--- config.mk ---
export PLATFORM = ihp-sg13g2
export DESIGN_NAME = id_queue_stage
export DESIGN_NICKNAME = d
export VERILOG_FILES = /design/src/rtl/id_queue_stage.sv
export SDC_FILE = /design/constraint.sdc
export NUM_CORES = 1
export LEC_CHECK = 0
export ABC_AREA = 1
export BUFFER_PORTS_ARGS = -buffer_cell sg13g2_buf_2
export CORE_MARGIN = 18
export CORE_UTILIZATION = 55
export DETAILED_ROUTE_END_ITERATION = 10
export GPL_TIMING_DRIVEN = 1
export PLACE_DENSITY = 0.78
export SETUP_SLACK_MARGIN = 0.02
export SKIP_CTS_REPAIR_TIMING = 1
export SLEW_MARGIN = 20
export SYNTH_ARGS = -nofsm -noshare
export SYNTH_HDL_FRONTEND = slang
export SYNTH_SLANG_ARGS = --single-unit
--- constraint.sdc ---
create_clock -name clk -period 7.2 [get_ports clk]
set_input_delay 1.08 -clock clk [delete_from_list [all_inputs] [get_ports clk]]
set_output_delay 1.08 -clock clk [all_outputs]
set_load 0.05 [all_outputs]
--- src/rtl/id_queue_stage.sv ---
// id_queue_stage: RV32I decode stage with an input instruction FIFO and a registered output bundle.
// Defining ID_RV32M_EN adds decode of the RV32M multiply/divide instructions.
`ifndef OpCodeLen
`define OpCodeLen 6
`define NOP    6'd0
`define LUI    6'd1
`define AUIPC  6'd2
`define JAL    6'd3
`define JALR   6'd4
`define BEQ    6'd5
`define BNE    6'd6
`define BLT    6'd7
`define BGE    6'd8
`define BLTU   6'd9
`define BGEU   6'd10
`define LB     6'd11
`define LH     6'd12
`define LW     6'd13
`define LBU    6'd14
`define LHU    6'd15
`define SB     6'd16
`define SH     6'd17
`define SW     6'd18
`define ADDI   6'd19
`define SLTI   6'd20
`define SLTIU  6'd21
`define XORI   6'd22
`define ORI    6'd23
`define ANDI   6'd24
`define SLLI   6'd25
`define SRLI   6'd26
`define SRAI   6'd27
`define ADD    6'd28
`define SUB    6'd29
`define SLL    6'd30
`define SLT    6'd31
`define SLTU   6'd32
`define XOR    6'd33
`define SRL    6'd34
`define SRA    6'd35
`define OR     6'd36
`define AND    6'd37
`define MUL    6'd38
`define MULH   6'd39
`define MULHSU 6'd40
`define MULHU  6'd41
`define DIV    6'd42
`define DIVU   6'd43
`define REM    6'd44
`define REMU   6'd45
`endif

module id_queue_stage #(
  parameter int unsigned DEPTH  = 4,
  parameter int unsigned ADDR_W = 32,
  parameter int unsigned XLEN   = 32
) (
  input  logic                  clk,
  input  logic                  rst_n,
  input  logic                  rdy,
  input  logic                  flush,
  input  logic                  in_valid,
  output logic                  in_ready,
  input  logic [ADDR_W-1:0]     in_pc,
  input  logic [31:0]           in_inst,
  output logic [4:0]            reg1_addr_o,
  output logic [4:0]            reg2_addr_o,
  input  logic [XLEN-1:0]       reg1_data_i,
  input  logic [XLEN-1:0]       reg2_data_i,
  output logic                  out_valid,
  input  logic                  out_ready,
  output logic [`OpCodeLen-1:0] op,
  output logic [4:0]            rd,
  output logic [XLEN-1:0]       reg1,
  output logic [XLEN-1:0]       reg2,
  output logic [XLEN-1:0]       imm,
  output logic [ADDR_W-1:0]     pc_o,
  output logic                  illegal
);
  localparam int unsigned PtrW = $clog2(DEPTH);
  localparam int unsigned CntW = PtrW + 1;

  logic [ADDR_W-1:0] pc_mem   [DEPTH];
  logic [31:0]       inst_mem [DEPTH];
  logic [PtrW-1:0]   wr_ptr_q, rd_ptr_q;
  logic [CntW-1:0]   count_q;
  logic              head_valid, push, pop;

  assign head_valid = (count_q != '0);
  assign in_ready   = (count_q < CntW'(DEPTH));
  assign push       = rdy && !flush && in_valid && in_ready;
  assign pop        = rdy && !flush && head_valid && (!out_valid || out_ready);

  always_ff @(posedge clk) begin
    if (push) begin
      pc_mem[wr_ptr_q]   <= in_pc;
      inst_mem[wr_ptr_q] <= in_inst;
    end
  end

  always_ff @(posedge clk or negedge rst_n) begin
    if (!rst_n) begin
      wr_ptr_q <= '0;
      rd_ptr_q <= '0;
      count_q  <= '0;
    end else if (rdy) begin
      if (flush) begin
        wr_ptr_q <= '0;
        rd_ptr_q <= '0;
        count_q  <= '0;
      end else begin
        if (push) wr_ptr_q <= wr_ptr_q + PtrW'(1);
        if (pop)  rd_ptr_q <= rd_ptr_q + PtrW'(1);
        if (push && !pop)      count_q <= count_q + CntW'(1);
        else if (pop && !push) count_q <= count_q - CntW'(1);
      end
    end
  end

  // Head decode
  logic [31:0]       hi;
  logic [ADDR_W-1:0] hpc, hpc4;
  logic [6:0]        opc, f7;
  logic [2:0]        f3;
  logic [20:0]       j_raw;
  logic [12:0]       b_raw;
  logic [XLEN-1:0]   imm_i, imm_s, imm_u, j_tgt, b_tgt;

  assign hi    = inst_mem[rd_ptr_q];
  assign hpc   = pc_mem[rd_ptr_q];
  assign hpc4  = hpc + ADDR_W'(4);
  assign opc   = hi[6:0];
  assign f3    = hi[14:12];
  assign f7    = hi[31:25];
  assign j_raw = {hi[31], hi[19:12], hi[20], hi[30:21], 1'b0};
  assign b_raw = {hi[31], hi[7], hi[30:25], hi[11:8], 1'b0};
  assign imm_i = XLEN'($signed(hi[31:20]));
  assign imm_s = XLEN'($signed({hi[31:25], hi[11:7]}));
  assign imm_u = XLEN'({hi[31:12], 12'b0});
  assign j_tgt = XLEN'(hpc + ADDR_W'($signed(j_raw)));
  assign b_tgt = XLEN'(hpc + ADDR_W'($signed(b_raw)));

  logic [`OpCodeLen-1:0] dec_op;
  logic [4:0]            dec_rd;
  logic [XLEN-1:0]       dec_imm, dec_reg1, dec_reg2;
  logic                  use_rs1, use_rs2, r1_pc, r1_pc4, r2_pc4, ill;

  always_comb begin
    dec_op  = `NOP;
    dec_rd  = hi[11:7];
    dec_imm = '0;
    use_rs1 = 1'b0;
    use_rs2 = 1'b0;
    r1_pc   = 1'b0;
    r1_pc4  = 1'b0;
    r2_pc4  = 1'b0;
    ill     = 1'b0;
    case (opc)
      7'b0110111: begin dec_op = `LUI; dec_imm = imm_u; end
      7'b0010111: begin dec_op = `AUIPC; dec_imm = imm_u; r1_pc = 1'b1; end
      7'b1101111: begin dec_op = `JAL; dec_imm = j_tgt; r1_pc4 = 1'b1; end
      7'b1100111: begin
        dec_op = `JALR; dec_imm = imm_i; use_rs1 = 1'b1; r2_pc4 = 1'b1;
        ill = (f3 != 3'b000);
      end
      7'b1100011: begin
        dec_rd = '0; dec_imm = b_tgt; use_rs1 = 1'b1; use_rs2 = 1'b1;
        case (f3)
          3'b000:  dec_op = `BEQ;
          3'b001:  dec_op = `BNE;
          3'b100:  dec_op = `BLT;
          3'b101:  dec_op = `BGE;
          3'b110:  dec_op = `BLTU;
          3'b111:  dec_op = `BGEU;
          default: ill = 1'b1;
        endcase
      end
      7'b0000011: begin
        dec_imm = imm_i; use_rs1 = 1'b1;
        case (f3)
          3'b000:  dec_op = `LB;
          3'b001:  dec_op = `LH;
          3'b010:  dec_op = `LW;
          3'b100:  dec_op = `LBU;
          3'b101:  dec_op = `LHU;
          default: ill = 1'b1;
        endcase
      end
      7'b0100011: begin
        dec_rd = '0; dec_imm = imm_s; use_rs1 = 1'b1; use_rs2 = 1'b1;
        case (f3)
          3'b000:  dec_op = `SB;
          3'b001:  dec_op = `SH;
          3'b010:  dec_op = `SW;
          default: ill = 1'b1;
        endcase
      end
      7'b0010011: begin
        dec_imm = imm_i; use_rs1 = 1'b1;
        case (f3)
          3'b000: dec_op = `ADDI;
          3'b010: dec_op = `SLTI;
          3'b011: dec_op = `SLTIU;
          3'b100: dec_op = `XORI;
          3'b110: dec_op = `ORI;
          3'b111: dec_op = `ANDI;
          3'b001: begin dec_op = `SLLI; dec_imm = XLEN'(hi[24:20]); ill = (f7 != 7'b0000000); end
          default: begin
            dec_imm = XLEN'(hi[24:20]);
            if (f7 == 7'b0000000)      dec_op = `SRLI;
            else if (f7 == 7'b0100000) dec_op = `SRAI;
            else                       ill = 1'b1;
          end
        endcase
      end
      7'b0110011: begin
        use_rs1 = 1'b1; use_rs2 = 1'b1;
        if (f7 == 7'b0000000) begin
          case (f3)
            3'b000:  dec_op = `ADD;
            3'b001:  dec_op = `SLL;
            3'b010:  dec_op = `SLT;
            3'b011:  dec_op = `SLTU;
            3'b100:  dec_op = `XOR;
            3'b101:  dec_op = `SRL;
            3'b110:  dec_op = `OR;
            default: dec_op = `AND;
          endcase
        end else if (f7 == 7'b0100000) begin
          if (f3 == 3'b000)      dec_op = `SUB;
          else if (f3 == 3'b101) dec_op = `SRA;
          else                   ill = 1'b1;
`ifdef ID_RV32M_EN
        end else if (f7 == 7'b0000001) begin
          case (f3)
            3'b000:  dec_op = `MUL;
            3'b001:  dec_op = `MULH;
            3'b010:  dec_op = `MULHSU;
            3'b011:  dec_op = `MULHU;
            3'b100:  dec_op = `DIV;
            3'b101:  dec_op = `DIVU;
            3'b110:  dec_op = `REM;
            default: dec_op = `REMU;
          endcase
`endif
        end else begin
          ill = 1'b1;
        end
      end
      default: ill = 1'b1;
    endcase
    // Undecodable instructions carry no operands so nothing downstream acts on them.
    if (ill) begin
      dec_op  = `NOP;
      dec_rd  = '0;
      dec_imm = '0;
      use_rs1 = 1'b0;
      use_rs2 = 1'b0;
      r1_pc   = 1'b0;
      r1_pc4  = 1'b0;
      r2_pc4  = 1'b0;
    end
  end

  assign reg1_addr_o = (head_valid && use_rs1) ? hi[19:15] : 5'd0;
  assign reg2_addr_o = (head_valid && use_rs2) ? hi[24:20] : 5'd0;
  assign dec_reg1 = use_rs1 ? reg1_data_i : r1_pc ? XLEN'(hpc) : r1_pc4 ? XLEN'(hpc4) : '0;
  assign dec_reg2 = use_rs2 ? reg2_data_i : r2_pc4 ? XLEN'(hpc4) : '0;

  always_ff @(posedge clk or negedge rst_n) begin
    if (!rst_n) begin
      out_valid <= 1'b0;
      op        <= `NOP;
      rd        <= '0;
      reg1      <= '0;
      reg2      <= '0;
      imm       <= '0;
      pc_o      <= '0;
      illegal   <= 1'b0;
    end else if (rdy) begin
      if (flush) begin
        out_valid <= 1'b0;
        op        <= `NOP;
        illegal   <= 1'b0;
      end else if (pop) begin
        out_valid <= 1'b1;
        op        <= dec_op;
        rd        <= dec_rd;
        reg1      <= dec_reg1;
        reg2      <= dec_reg2;
        imm       <= dec_imm;
        pc_o      <= hpc;
        illegal   <= ill;
      end else if (out_ready) begin
        out_valid <= 1'b0;
        op        <= `NOP;
        illegal   <= 1'b0;
      end
    end
  end

endmodule

-- Word level (Yosys, flattened, before mapping)
Memories as Yosys holds them, arrays and structs flattened.
Index checks and enable logic that the tools add are counted.
- $add $sub $neg: 7
- $lt $le $gt $ge: 1
- reduce and logical (&&, ||, !) cells: 38
- bitwise operators: 1
- equality and inequality tests: 17
- muxes and demuxes: 63
- operators by type and width (kind ; count):
    two-way mux 32 bit ; 7
    one-hot mux 32 bit (6 select lines) ; 1
    adder 32 bit ; 2
    one-hot mux 6 bit (9 select lines) ; 1
    two-way mux 6 bit ; 8
    one-hot mux 6 bit (7 select lines) ; 1
    one-hot mux 5 bit (7 select lines) ; 1
    adder 32 x 3 -> 32 bit (second input constant) ; 1
    two-way mux 5 bit ; 6
    equality test 7 x 6 -> 1 bit (second input constant) ; 4
    two-way mux 1 bit ; 26
    one-hot mux 4 bit (6 select lines) ; 1
    equality test 7 bit (second input constant) ; 3
    one-hot mux 4 bit (5 select lines) ; 1
    OR reduction 6 bit ; 3
    one-hot mux 5 bit (3 select lines) ; 1
    equality test 7 x 5 -> 1 bit (second input constant) ; 2
    equality test 3 bit (second input constant) ; 4
    nonzero test 3 bit ; 4
    logical AND 1 bit ; 9
    two-way mux 3 bit ; 3
    OR reduction 3 bit ; 3
    two-way mux 2 bit ; 4
    AND reduction 2 bit ; 4
    19 further kinds ; 27
- logic and storage cells: 140
- register bits: 148
- memories: 2
- memory bits (writable): 256
- memory list (memory ; words ; width ; rd ports ; clocked after Yosys merged registers in ; wr ports ; line ; text):
    inst_mem ; 4 ; 32 ; 1 ; 0 ; 1 ; 84 ; logic [31:0] inst_mem [DEPTH];
    pc_mem ; 4 ; 32 ; 1 ; 0 ; 1 ; 83 ; logic [ADDR_W-1:0] pc_mem [DEPTH];

-- Logic depth before layout (Yosys ltp)
Gate-level depths: netlist (run 1).
An unclocked memory read counts as a cell.
- depth in word-level cells: 11
- mapped depth: 45
- mapped depth without buffers: 41

-- Least setup slack after synthesis (run 1)
OpenSTA, ideal clock, no wires.
- path type: register -> output
- start: register rd_ptr_q[0]
- end: output port reg2_addr_o[3]
- data required time: 6120 ps
- data arrival time: 2473 ps
- buffers on the path: 7
- setup slack: 3647 ps
- stages on the path, launching flop included: 24
- path through: dfrbpq_1 buf_16 nor2_2 buf_8 buf_2 buf_2 buf_2 nand2b_1 and3_1 buf_1 inv_1 nor2_1 inv_1 nor2_1 and2_1 nor4_1 nor3_1 nand2_1 inv_1 nand2_1 inv_1 buf_2 nand2_1 nor2b_1
- longest elaborated chain between the ends: 10
- elaborated cells between the ends (all ways): 43
- those cells by class: eq/ne (17); mux (14); reduce/logical (11); memory (1)
- ends and longest elaborated chain (item ; line ; text):
    start: declaration ; 85 ; logic [PtrW-1:0] wr_ptr_q, rd_ptr_q;
    start signal: assignment ; 113 ; if (pop) rd_ptr_q <= rd_ptr_q + PtrW'(1);
    memory read (4 x 32 bit) * ; -- ;
    equality test 3 bit ; 168, 180, 231 ;
    two-way mux 1 bit ; 231 ; else if (f3 == 3'b101) dec_op = `SRA;
    two-way mux 1 bit ; 230 ; if (f3 == 3'b000) dec_op = `SUB;
    two-way mux 1 bit ; 229 ; end else if (f7 == 7'b0100000) begin
    two-way mux 1 bit ; 218 ; if (f7 == 7'b0000000) begin
    one-hot mux 1 bit (7 select lines) ; 158 ; case (opc)
    two-way mux 1 bit ; 253 ; if (ill) begin
    logical AND 1 bit ; 266 ; assign reg2_addr_o = (head_valid && use_rs2) ? hi[24:20] : 5'd0;
    two-way mux 5 bit * ; 266 ;
    end: declaration ; 67 ; output logic [4:0] reg2_addr_o,
Every way passes the cells marked *; elsewhere a longest branch is shown, timed or not.

-- Worst setup path after layout (run 1)
- start: register rd_ptr_q[0]
- end: output port reg1_addr_o[2]
- longest elaborated chain between the ends: 10
- elaborated cells between the ends (all ways): 43
- those cells by class: eq/ne (17); mux (14); reduce/logical (11); memory (1)
- ends and longest elaborated chain (item ; line ; text):
    memory read (4 x 32 bit) * ; -- ;
    equality test 3 bit ; 168, 180, 231 ;
    two-way mux 1 bit ; 231 ;
    two-way mux 1 bit ; 230 ;
    two-way mux 1 bit ; 229 ;
    two-way mux 1 bit ; 218 ;
    one-hot mux 1 bit (7 select lines) ; 158 ;
    two-way mux 1 bit ; 253 ;
    logical AND 1 bit ; 265 ; assign reg1_addr_o = (head_valid && use_rs1) ? hi[19:15] : 5'd0;
    two-way mux 5 bit * ; 265 ;
    end: declaration ; 66 ; output logic [4:0] reg1_addr_o,
Marked as above.

==> run metrics, run 1 <==
I/O Buffers=285; Reg clk slew, reported paths=0.03 ns; Max Cap Viol=0; I/O Pins=286; Design Area, Final=45720 um^2; latest clock arrival within the worst-skew pair=0.34 ns; final hold vios=0; final worst path period share=61.02%; Worst Path Max Fanout=8; residual overflow from global routing=0; DRT antenna net count=0; predominant post-synthesis flop cell=dfrbpq_1; worst setup margin=2.807 ns; Synth area leader=dfrbpq_1; drt total wl=92.20 mm; Worst setup SP type=flop; cell mode on critical path=inv_1; fmax=227.6 MHz; Final TNS setup=0 ns; Setup crit end kind=output pin; Max VDD drop=0.009795 V; post-DP HPWL=74.46 mm; max-fanout violation count=0; slowest CP cell=buf_1; Synth Warn #=1; WS Path Type=flop to output pin; fill cell count=3424; DP Area=42950 um^2; Synth-to-Final Area Change=18.20%; CTS tree=built; DRC=0; commonest non-fill, non-tap cell in the layout=nand2_1; proportion of netlist area held by the largest area contributor=51.18%; vias in the first global route=19.59k; status=finished clean; hold path start=reg2[24]$_DFFE_PN0P_; average cell area after synthesis=14.76 um^2; CP required=6.12 ns; register bit total from synthesis=404; hold path depth=2; FP Rows=69; reg2reg start=rd_ptr_q[0]$_DFFE_PN0P_; total CTS buffers=60; initial antenna violation count=0; DRT Pass-1 Iters=7; Reg-to-Reg End=imm[28]$_DFFE_PN0P_; FF/Latch Area=19790 um^2; largest net degree at the start of global routing=9; final instance count without filler cells=3260; fin crit period=4.393 ns; Pleak=1721 nW; wire length on Metal2=42.81 mm; GRT Metal3 Usage=21.92%; CTS Sinks=404; die area=90710 um^2; CP Cell Sequence=buf_1, nor2_2, buf_1, a22oi_1, and3_1, inv_1, nor2_1, inv_1, nor2_1, and2_1, nor4_1, nor3_1, nand2_1, inv_1, nand2_1, inv_1, nand2_1, nor2_1, buf_2; ant diodes=0; gr usage total=12.84%; Root Buffer=buf_8; Worst Path Buf+Inv=7; max-slew violations=0; vias=19.82k; first-pass GRT wire length=137.7 mm; Unique masters post-synth=39; die width=301.2 um; global route hottest layer=Metal2; Metal4 usage=0.6406%; RSZ-0062 raised after global routing=no; total placed cells including tap cells=3194; most frequent cells in the layout=414 x nand2_1, 404 x dfrbpq_1, 383 x o21ai_1; worst slew pin tran=0.6696 ns; CP arrival=3.31 ns; pwr dens=220.8 nW/um^2; Via density=6.079; Reg2Reg Setup Slack=3.18 ns; area taken by multi-input logic gates=15050 um^2; WHS Endpoint=reg2[24]$_DFFE_PN0P_; initial DRC count=1332; Die Ht=301.2 um; Core ar.=68980 um^2; synth top area cells=dfrbpq_1 51%, o21ai_1 9.0%, nand2_1 7.8%; cell family with most CP delay=simple AND/OR/NAND/NOR gates; R2R cell count=37; WL/cell=28.28 um; worst hold path class=flop to flop; Synth Cell Area=38680 um^2; Worst Setup SP=rd_ptr_q[0]$_DFFE_PN0P_; clk buf depth=3; Final nets=3390; Synth Instances=2621; Metal4 WL post-DR=5.457 mm; H-tree depth=3; Place WS=3.251 ns; Metal2 GRT Util=29.55%; TAP cells=0; skew final=0.007980 ns; sequential-to-total area share from yosys stat=51.18%; WL Metal3=43.77 mm; fraction of layout cells with a size suffix above 1=13.99%; Slew HR=73.30%; Initial Utilization=56.07%; Worst path max stage delay=0.26 ns; Final setup viols=0; GPL Wtd Cong=0.5827
logic make-up (layout without fill, tap and decap cells):
kind of cell | Yosys count | in the layout | share of synthesized area, %
other | 1 | 256 | 0.01877
flip-flops | 404 | 404 | 51.18
AO/OA/AOI/OAI | 718 | 718 | 18.03
AND/OR/NAND/NOR | 888 | 888 | 19.10
buffers and inverters | 563 | 947 | 9.891
multiplexers | 1 | 1 | 0.05161
XOR/XNOR | 46 | 46 | 1.727
worst reg2reg max path, delay by kind of cell, from the launching register on:
kind            cells  stage delay, ns
simple gates       29            2.31
buf+inv             4            0.81
compound gates      3            0.42
flops               1            0.24
xor+xnor            1            0.09
cell type report:
| type | count | share of cell area [%] |
|---|---|---|
| Multi-Input combinational cell | 1653 | 32.93 |
| Clock inverter | 1 | 0.02381 |
| Timing Repair Buffer | 499 | 9.053 |
| Clock buffer | 65 | 6.021 |
| Sequential cell | 404 | 43.29 |
| Tie cell | 256 | 4.064 |
| Inverter | 382 | 4.620 |
cells in the mapped netlist, types with 2 or more instances:
library cell,number
o21ai_1,383
nand2b_2,3
xor2_1,6
buf_1,144
nand2b_1,72
xnor2_1,40
nor3_2,4
nor2_1,168
nor2b_2,2
nand2_1,414
buf_8,8
a21oi_2,2
nor2_2,20
a221oi_1,16
a21o_1,27
nand2_2,62
nor4_1,11
nor4_2,3
nand4_1,5
a21oi_1,142
nor3_1,11
buf_2,12
nand3b_1,5
inv_1,374
buf_4,12
a22oi_1,148
dfrbpq_1,404
inv_2,5
nor2b_1,14
and3_1,26
nand3_1,59
buf_16,4
and2_1,8
inv_4,2
power breakdown:
group          switching (mW)  total (mW)  internal, mW
logic                    2.61        3.78          1.17
registers               0.291        4.44          4.15
clock network           0.655        1.87          1.21
sequential cells by signal (all words and copies together), names as in the netlist:
register / flops
op: 6
reg2: 32
rd_ptr_q: 2
illegal: 1
imm: 32
wr_ptr_q: 2
count_q: 3
pc_o: 32
reg1: 32
rd: 5
pc_mem: 128
out_valid: 1
inst_mem: 128
metrics by stage:
| step | utilization (%) | hold WS, ns | total power, mW |
|---|---|---|---|
| after global placement | 62.27 | 0.2748 | 8.043 |
| after detailed placement | 62.27 | 0.2786 | 8.158 |
| final | 66.27 | 0.2862 | 10.10 |
| after floorplan | - | 0.2655 | 7.142 |
| after CTS | 66.27 | 0.2875 | 10.03 |
| after global routing | 66.27 | 0.2961 | 10.57 |
how the worst max path moves through the flow:
| stage | cells after the start | slack [ns] | to |
|---|---|---|---|
| 3_3_place_gp | 32 | 3.43 | reg1[31]$_DFFE_PN0P_ |
| 5_1_grt | 19 | 2.51 | reg2_addr_o[1] |
| 2_1_floorplan | 23 | 3.65 | reg2_addr_o[3] |
| 3_5_place_dp | 19 | 3.25 | reg2_addr_o[1] |
| 6_report | 19 | 2.81 | reg1_addr_o[2] |
| 4_1_cts | 19 | 2.87 | reg2_addr_o[1] |
metal layers:
layer | vias up | share of wire (%)
Metal5 | - | 0.18
Metal4 | 22 | 5.9
Metal1 | 9846 | -
Metal3 | 834 | 47
Metal2 | 9115 | 46
Note: power is estimated with default switching activity, not from simulation.
==> run 2, diff against run 1 <==
--- a/config.mk
+++ b/config.mk
@@ -8,10 +8,10 @@
 export ABC_AREA = 1
 export BUFFER_PORTS_ARGS = -buffer_cell sg13g2_buf_2
 export CORE_MARGIN = 18
-export CORE_UTILIZATION = 55
+export CORE_UTILIZATION = 53
 export DETAILED_ROUTE_END_ITERATION = 10
 export GPL_TIMING_DRIVEN = 1
-export PLACE_DENSITY = 0.78
+export PLACE_DENSITY = 0.79
 export SETUP_SLACK_MARGIN = 0.02
 export SKIP_CTS_REPAIR_TIMING = 1
 export SLEW_MARGIN = 20
==> constraint.sdc (replaced) <==
create_clock -name clk -period 3.6 [get_ports clk]
set_input_delay 0.54 -clock clk [delete_from_list [all_inputs] [get_ports clk]]
set_output_delay 0.54 -clock clk [all_outputs]
set_load 0.05 [all_outputs]
==> run 2 against run 1 <==
Global-route usage shrank 0.20 points. Die area rose by 3.3%. Critical path depth grew 16. First-iteration DRC count up 13%. Critical endpoint is now reg1[16]$_DFFE_PN0P_. Largest power group unchanged. Combinational power rose by 110%. Clock skew grew 0.012 ns. Register-to-register slack lost 3.0 ns. Sequential share of layout area decreased by 0.69 points.
==> run metrics, run 2 (synthesis gave the netlist of run 1 again) <==
status=finished clean; CTS tree=built; Design Area, Final=46460 um^2 (+1.6%); residual overflow from global routing=0 (unchanged); worst slew pin tran=0.5258 ns (-0.1438 ns); DP Area=43250 um^2 (+0.69%); worst hold path class=flop to flop; initial antenna violation count=0 (unchanged); Core ar.=72400 um^2 (+5.0%); slowest CP cell=dfrbpq_2; fmax=293.9 MHz; H-tree depth=3 (unchanged); clk buf depth=3 (unchanged); Slew HR=79.03% (+5.7 points); Worst setup SP type=flop; latest clock arrival within the worst-skew pair=0.35 ns (about the same); Initial Utilization=53.42% (-2.6 points); pwr dens=440.3 nW/um^2 (+99%); post-DP HPWL=76.01 mm (+2.1%); fin crit period=3.402 ns; WL/cell=28.34 um (+0.19%); Synth-to-Final Area Change=20.13%; drt total wl=94.61 mm (+2.6%); I/O Buffers=285 (unchanged); DRT Pass-1 Iters=5 (-2); Final setup viols=0 (unchanged); gr usage total=12.64% (-0.20 points); Largest regs=inst_mem x128, pc_mem x128; fill cell count=3616 (+5.6%); CTS Sinks=404 (unchanged); final hold vios=0 (unchanged); Reg clk slew, reported paths=0.03 ns (about the same); most frequent cells in the layout=409 x nand2_1, 402 x dfrbpq_1, 383 x o21ai_1; I/O Pins=286 (unchanged); final instance count without filler cells=3339 (+2.4%); cell mode on critical path=buf_1; Place WS=0.03969 ns (-3.212 ns); skew final=0.02048 ns (+0.01250 ns); initial DRC count=1508 (+13%); worst setup margin=0.1978 ns (-2.609 ns); CP required=3.82 ns (-2.30 ns); Die Ht=306.1 um (+1.6%); FP Rows=71 (+2.9%); Via density=6.064 (-0.24%); ant diodes=0 (unchanged); total placed cells including tap cells=3234 (+1.3%); max-slew violations=0 (unchanged); fraction of layout cells with a size suffix above 1=14.73% (+0.75 points); WS Path Type=flop to flop; DRC=0 (unchanged); GPL Wtd Cong=0.6142 (+5.4%); die area=93720 um^2 (+3.3%); Worst path max stage delay=0.24 ns (-0.02 ns); vias in the first global route=19.88k (+1.5%); DRT antenna net count=0 (unchanged); vias=20.25k (+2.2%); max-fanout violation count=0 (unchanged); Max VDD drop=0.03033 V (+210%); Pleak=1907 nW (+11%); Max Cap Viol=0 (unchanged); commonest non-fill, non-tap cell in the layout=nand2_1; Root Buffer=buf_8; Setup crit end kind=flop; Final nets=3469 (+2.3%); total CTS buffers=60 (unchanged); first-pass GRT wire length=140.2 mm (+1.8%); die width=306.1 um (+1.6%); TAP cells=0 (unchanged); largest net degree at the start of global routing=9 (unchanged); final worst path period share=94.51%; Worst Path Max Fanout=7 (-1); CP arrival=3.62 ns (+0.31 ns)
==> run 2: where the power goes <==
| part | internal (mW) | total (mW) | switching, mW |
|---|---|---|---|
| Combinational | 2.49 | 7.81 | 5.33 |
| Clock | 2.43 | 3.73 | 1.30 |
| Sequential | 8.30 | 8.91 | 0.607 |
| Total | 13.2 | 20.5 | 7.23 |
==> run 2: cell type report <==
cell class / count / area (um^2) / share of cell area [%]
sequential: 404 / 19800 / 42.61
multi-input combinational: 1653 / 15110 / 32.52
timing repair buffer: 578 / 4823 / 10.38
clock buffer: 65 / 2752 / 5.924
inverter: 382 / 2114 / 4.550
tie: 256 / 1858 / 3.999
clock inverter: 1 / 10.89 / 0.02343
==> run 2: layer usage <==
metal	global-route usage, %	routed length (um)	vias to the layer above
Metal2	28.88	43830	9350
Metal5	0.1206	371	-
Metal4	0.9145	5791	29
Metal3	21.41	44620	863
Metal1	-	-	10007
==> run 2: per-stage QoR <==
| stage | hold WS, ns | TNS, ns | util, % | power (mW) |
|---|---|---|---|---|
| global placement | 0.2763 | 0 | 59.74 | 16.15 |
| CTS | 0.2885 | -2.455 | 63.56 | 20.17 |
| detailed placement | 0.2804 | 0 | 59.74 | 16.42 |
| finish | 0.2871 | 0 | 64.17 | 20.46 |
| floorplan | 0.2655 | 0 | - | 14.28 |
| global route | 0.2969 | -0.1085 | 64.17 | 21.38 |
==> run 2: worst paths after layout <==
kind	from	endpoint	slack, ns	cells past startpoint
worst max-delay path	rd_ptr_q[0]$_DFFE_PN0P_	reg1[16]$_DFFE_PN0P_	0.20	35
worst min-delay path	pc_mem[1][18]$_DFFE_PP_	pc_mem[1][18]$_DFFE_PP_	0.29	2
worst max register to register	rd_ptr_q[0]$_DFFE_PN0P_	reg1[16]$_DFFE_PN0P_	0.20	35
worst min register to register	pc_mem[1][18]$_DFFE_PP_	pc_mem[1][18]$_DFFE_PP_	0.29	2
max in group asynchronous	rst_n	reg1[5]$_DFFE_PN0P_	2.15	5
min in group asynchronous	rst_n	reg1[16]$_DFFE_PN0P_	0.45	1
==> run 2: worst max-delay path: cells and delay by family (launching register included) <==
| kind | cells | cell delay (ns) |
|---|---|---|
| buffers and inverters | 18 | 1.35 |
| AND/OR/NAND/NOR | 13 | 1.22 |
| AO/OA/AOI/OAI | 3 | 0.33 |
| XOR/XNOR | 1 | 0.13 |
| flip-flops | 1 | 0.24 |
==> run 3, diff against run 2 <==
--- a/config.mk
+++ b/config.mk
@@ -8,10 +8,10 @@
 export ABC_AREA = 1
 export BUFFER_PORTS_ARGS = -buffer_cell sg13g2_buf_2
 export CORE_MARGIN = 18
-export CORE_UTILIZATION = 53
+export CORE_UTILIZATION = 55
 export DETAILED_ROUTE_END_ITERATION = 10
 export GPL_TIMING_DRIVEN = 1
-export PLACE_DENSITY = 0.79
+export PLACE_DENSITY = 0.78
 export SETUP_SLACK_MARGIN = 0.02
 export SKIP_CTS_REPAIR_TIMING = 1
 export SLEW_MARGIN = 20
==> constraint.sdc (replaced) <==
create_clock -name clk -period 3.8 [get_ports clk]
set_input_delay 0.57 -clock clk [delete_from_list [all_inputs] [get_ports clk]]
set_output_delay 0.57 -clock clk [all_outputs]
set_load 0.05 [all_outputs]
==> run 3 against run 2 <==
Clock skew shrank 0.0058 ns. Register-to-register slack improved by 0.08 ns. Core utilization grew 2.4 points. Critical endpoint is now reg1_addr_o[4]. Highest routed layer unchanged.
==> run metrics, run 3 (synthesis gave the netlist of run 1 again) <==
status=finished clean; final hold vios=0 (unchanged); combinational share of power=37.4% (-0.8 points); DRC=0 (unchanged); Max Cap Viol=0 (unchanged); fmax=279.7 MHz; CTS Sinks=404 (unchanged); internal power=12.43 mW (-6.0%); Die Ht=301.2 um (-1.6%); cell mode on critical path=inv_1; first-pass GRT wire length=139.3 mm (-0.62%); Worst Path Max Fanout=8 (+1); Reg-to-Reg End=reg1[31]$_DFFE_PN0P_; R2R cell count=32 (-8.6%); residual overflow from global routing=0 (unchanged); Via density=6.089 (+0.40%); Largest regs=inst_mem x128, pc_mem x128; Tot Pwr=19.22 mW (-6.0%); worst hold path class=flop to flop; final worst path period share=94.07%; total CTS buffers=60 (unchanged); part of the power in registers=44.0% (+0.4 points); worst slew pin tran=0.5618 ns (+0.03600 ns); H-tree depth=3 (unchanged); DP Area=43070 um^2 (-0.42%); slowest CP cell=and3_2; Design Area, Final=45950 um^2 (-1.1%); Setup crit end kind=output pin; Final setup viols=0 (unchanged); Initial Utilization=56.07% (+2.6 points); Root Buffer=buf_8; Max VDD drop=0.006593 V (-78%); drt total wl=92.98 mm (-1.7%); vias=19.97k (-1.4%); CTS tree=built; Worst path max stage delay=0.25 ns (about the same); CP required=3.23 ns (-0.59 ns); commonest non-fill, non-tap cell in the layout=nand2_1; hold path start=pc_mem[1][25]$_DFFE_PP_; reg2reg start=rd_ptr_q[0]$_DFFE_PN0P_; Reg2Reg Setup Slack=0.28 ns (+0.08 ns); Switching Fraction=35.33% (-0.039 points); pwr dens=418.4 nW/um^2 (-5.0%); Final nets=3410 (-1.7%); total placed cells including tap cells=3207 (-0.83%); Final TNS setup=0 ns (unchanged); CP arrival=3.00 ns (-0.62 ns); final instance count without filler cells=3280 (-1.8%); initial DRC count=1290 (-14%); WHS Endpoint=pc_mem[1][25]$_DFFE_PP_; I/O Pins=286 (unchanged); WL/cell=28.35 um (about the same); Reg clk slew, reported paths=0.03 ns (about the same); clock share of power=18.6% (+0.4 points); max-slew violations=0 (unchanged); fill cell count=3367 (-6.9%); fraction of layout cells with a size suffix above 1=14.66% (-0.070 points); TAP cells=0 (unchanged); gr usage total=13.04% (+0.40 points); Slew HR=77.60% (-1.4 points); largest net degree at the start of global routing=9 (unchanged); DRT Pass-1 Iters=5 (unchanged); Pleak=1722 nW (-9.7%); max-fanout violation count=0 (unchanged); CP Cell Sequence=nand2_2, inv_4, buf_1, buf_1, a22oi_1, and3_2, inv_2, nor2_1, inv_1, nor2_2, and2_1, nor4_1, nor3_1, nand2_1, inv_1, nand2_1, inv_1, nand2_2, nor2_1, buf_2; hold_ws=0.2859 ns (-0.001190 ns); clk buf depth=3 (unchanged); Worst Setup SP=rd_ptr_q[0]$_DFFE_PN0P_; I/O Buffers=285 (unchanged); die area=90710 um^2 (-3.2%); FP Rows=69 (-2.8%); die width=301.2 um (-1.6%); WS Path Type=flop to output pin; initial antenna violation count=0 (unchanged); Synth-to-Final Area Change=18.80%; vias in the first global route=19.72k (-0.83%); ant diodes=0 (unchanged); post-DP HPWL=74.51 mm (-2.0%); latest clock arrival within the worst-skew pair=0.36 ns (about the same); fin crit period=3.575 ns; sw power=6.791 mW (-6.1%); GPL Wtd Cong=0.5486 (-11%); Worst setup SP type=flop; Core ar.=68980 um^2 (-4.7%); DRT antenna net count=0 (unchanged); most frequent cells in the layout=411 x nand2_1, 402 x dfrbpq_1, 383 x o21ai_1; hold path depth=2 (unchanged); skew final=0.01467 ns (-0.005808 ns)
[run 3: area by class of cell]
class,count,area (um^2),area share (%)
sequential,404,19800,43.08
multi-input combinational,1653,15090,32.84
timing repair buffer,519,4327,9.418
clock buffer,65,2752,5.990
inverter,382,2116,4.604
tie,256,1858,4.044
clock inverter,1,10.89,0.02369
[run 3: worst max-delay path by stage]
stage,to,slack (ns),cells past startpoint
floorplan,reg2_addr_o[3],0.76,23
global placement,imm[28]$_DFFE_PN0P_,0.35,34
detailed placement,imm[24]$_DFFE_PN0P_,0.16,34
CTS,reg2_addr_o[3],-0.1,20
global route,imm[30]$_DFFE_PN0P_,-0.01,39
finish,reg1_addr_o[4],0.23,20
[run 3: power groups by stage]
stage                     Sequential (mW)  Clock, mW  Combinational (mW)
after floorplan                      8.89          0                4.64
final                                8.45       3.57                7.20
after CTS                            8.44       3.57                7.02
after detailed placement             8.47          0                6.97
after global routing                 8.55       3.72                7.83
after global placement               8.44          0                6.77
[run 3: per-layer routing]
| layer | track usage, % | wire (um) | vias to the layer above |
|---|---|---|---|
| Metal3 | 22.50 | 45070 | 792 |
| Metal5 | 0 | 103 | - |
| Metal2 | 29.94 | 42990 | 9257 |
| Metal4 | 0.4004 | 4812 | 13 |
| Metal1 | - | - | 9909 |
[run 3: critical path, delay by kind of cell (launching register included)]
kind | cells | cell delay (ns)
and+or+nand+nor | 11 | 1.30
buffers and inverters | 8 | 0.98
DFF | 1 | 0.23
AOI/OAI and AO/OA | 1 | 0.15
[run 3: per-stage QoR]
stage | utilization (%) | setup slack (ns)
floorplan | - | 0.7570
global placement | 62.43 | 0.3507
detailed placement | 62.43 | 0.1630
CTS | 66.44 | -0.09775
global route | 66.61 | -0.009847
finish | 66.61 | 0.2252
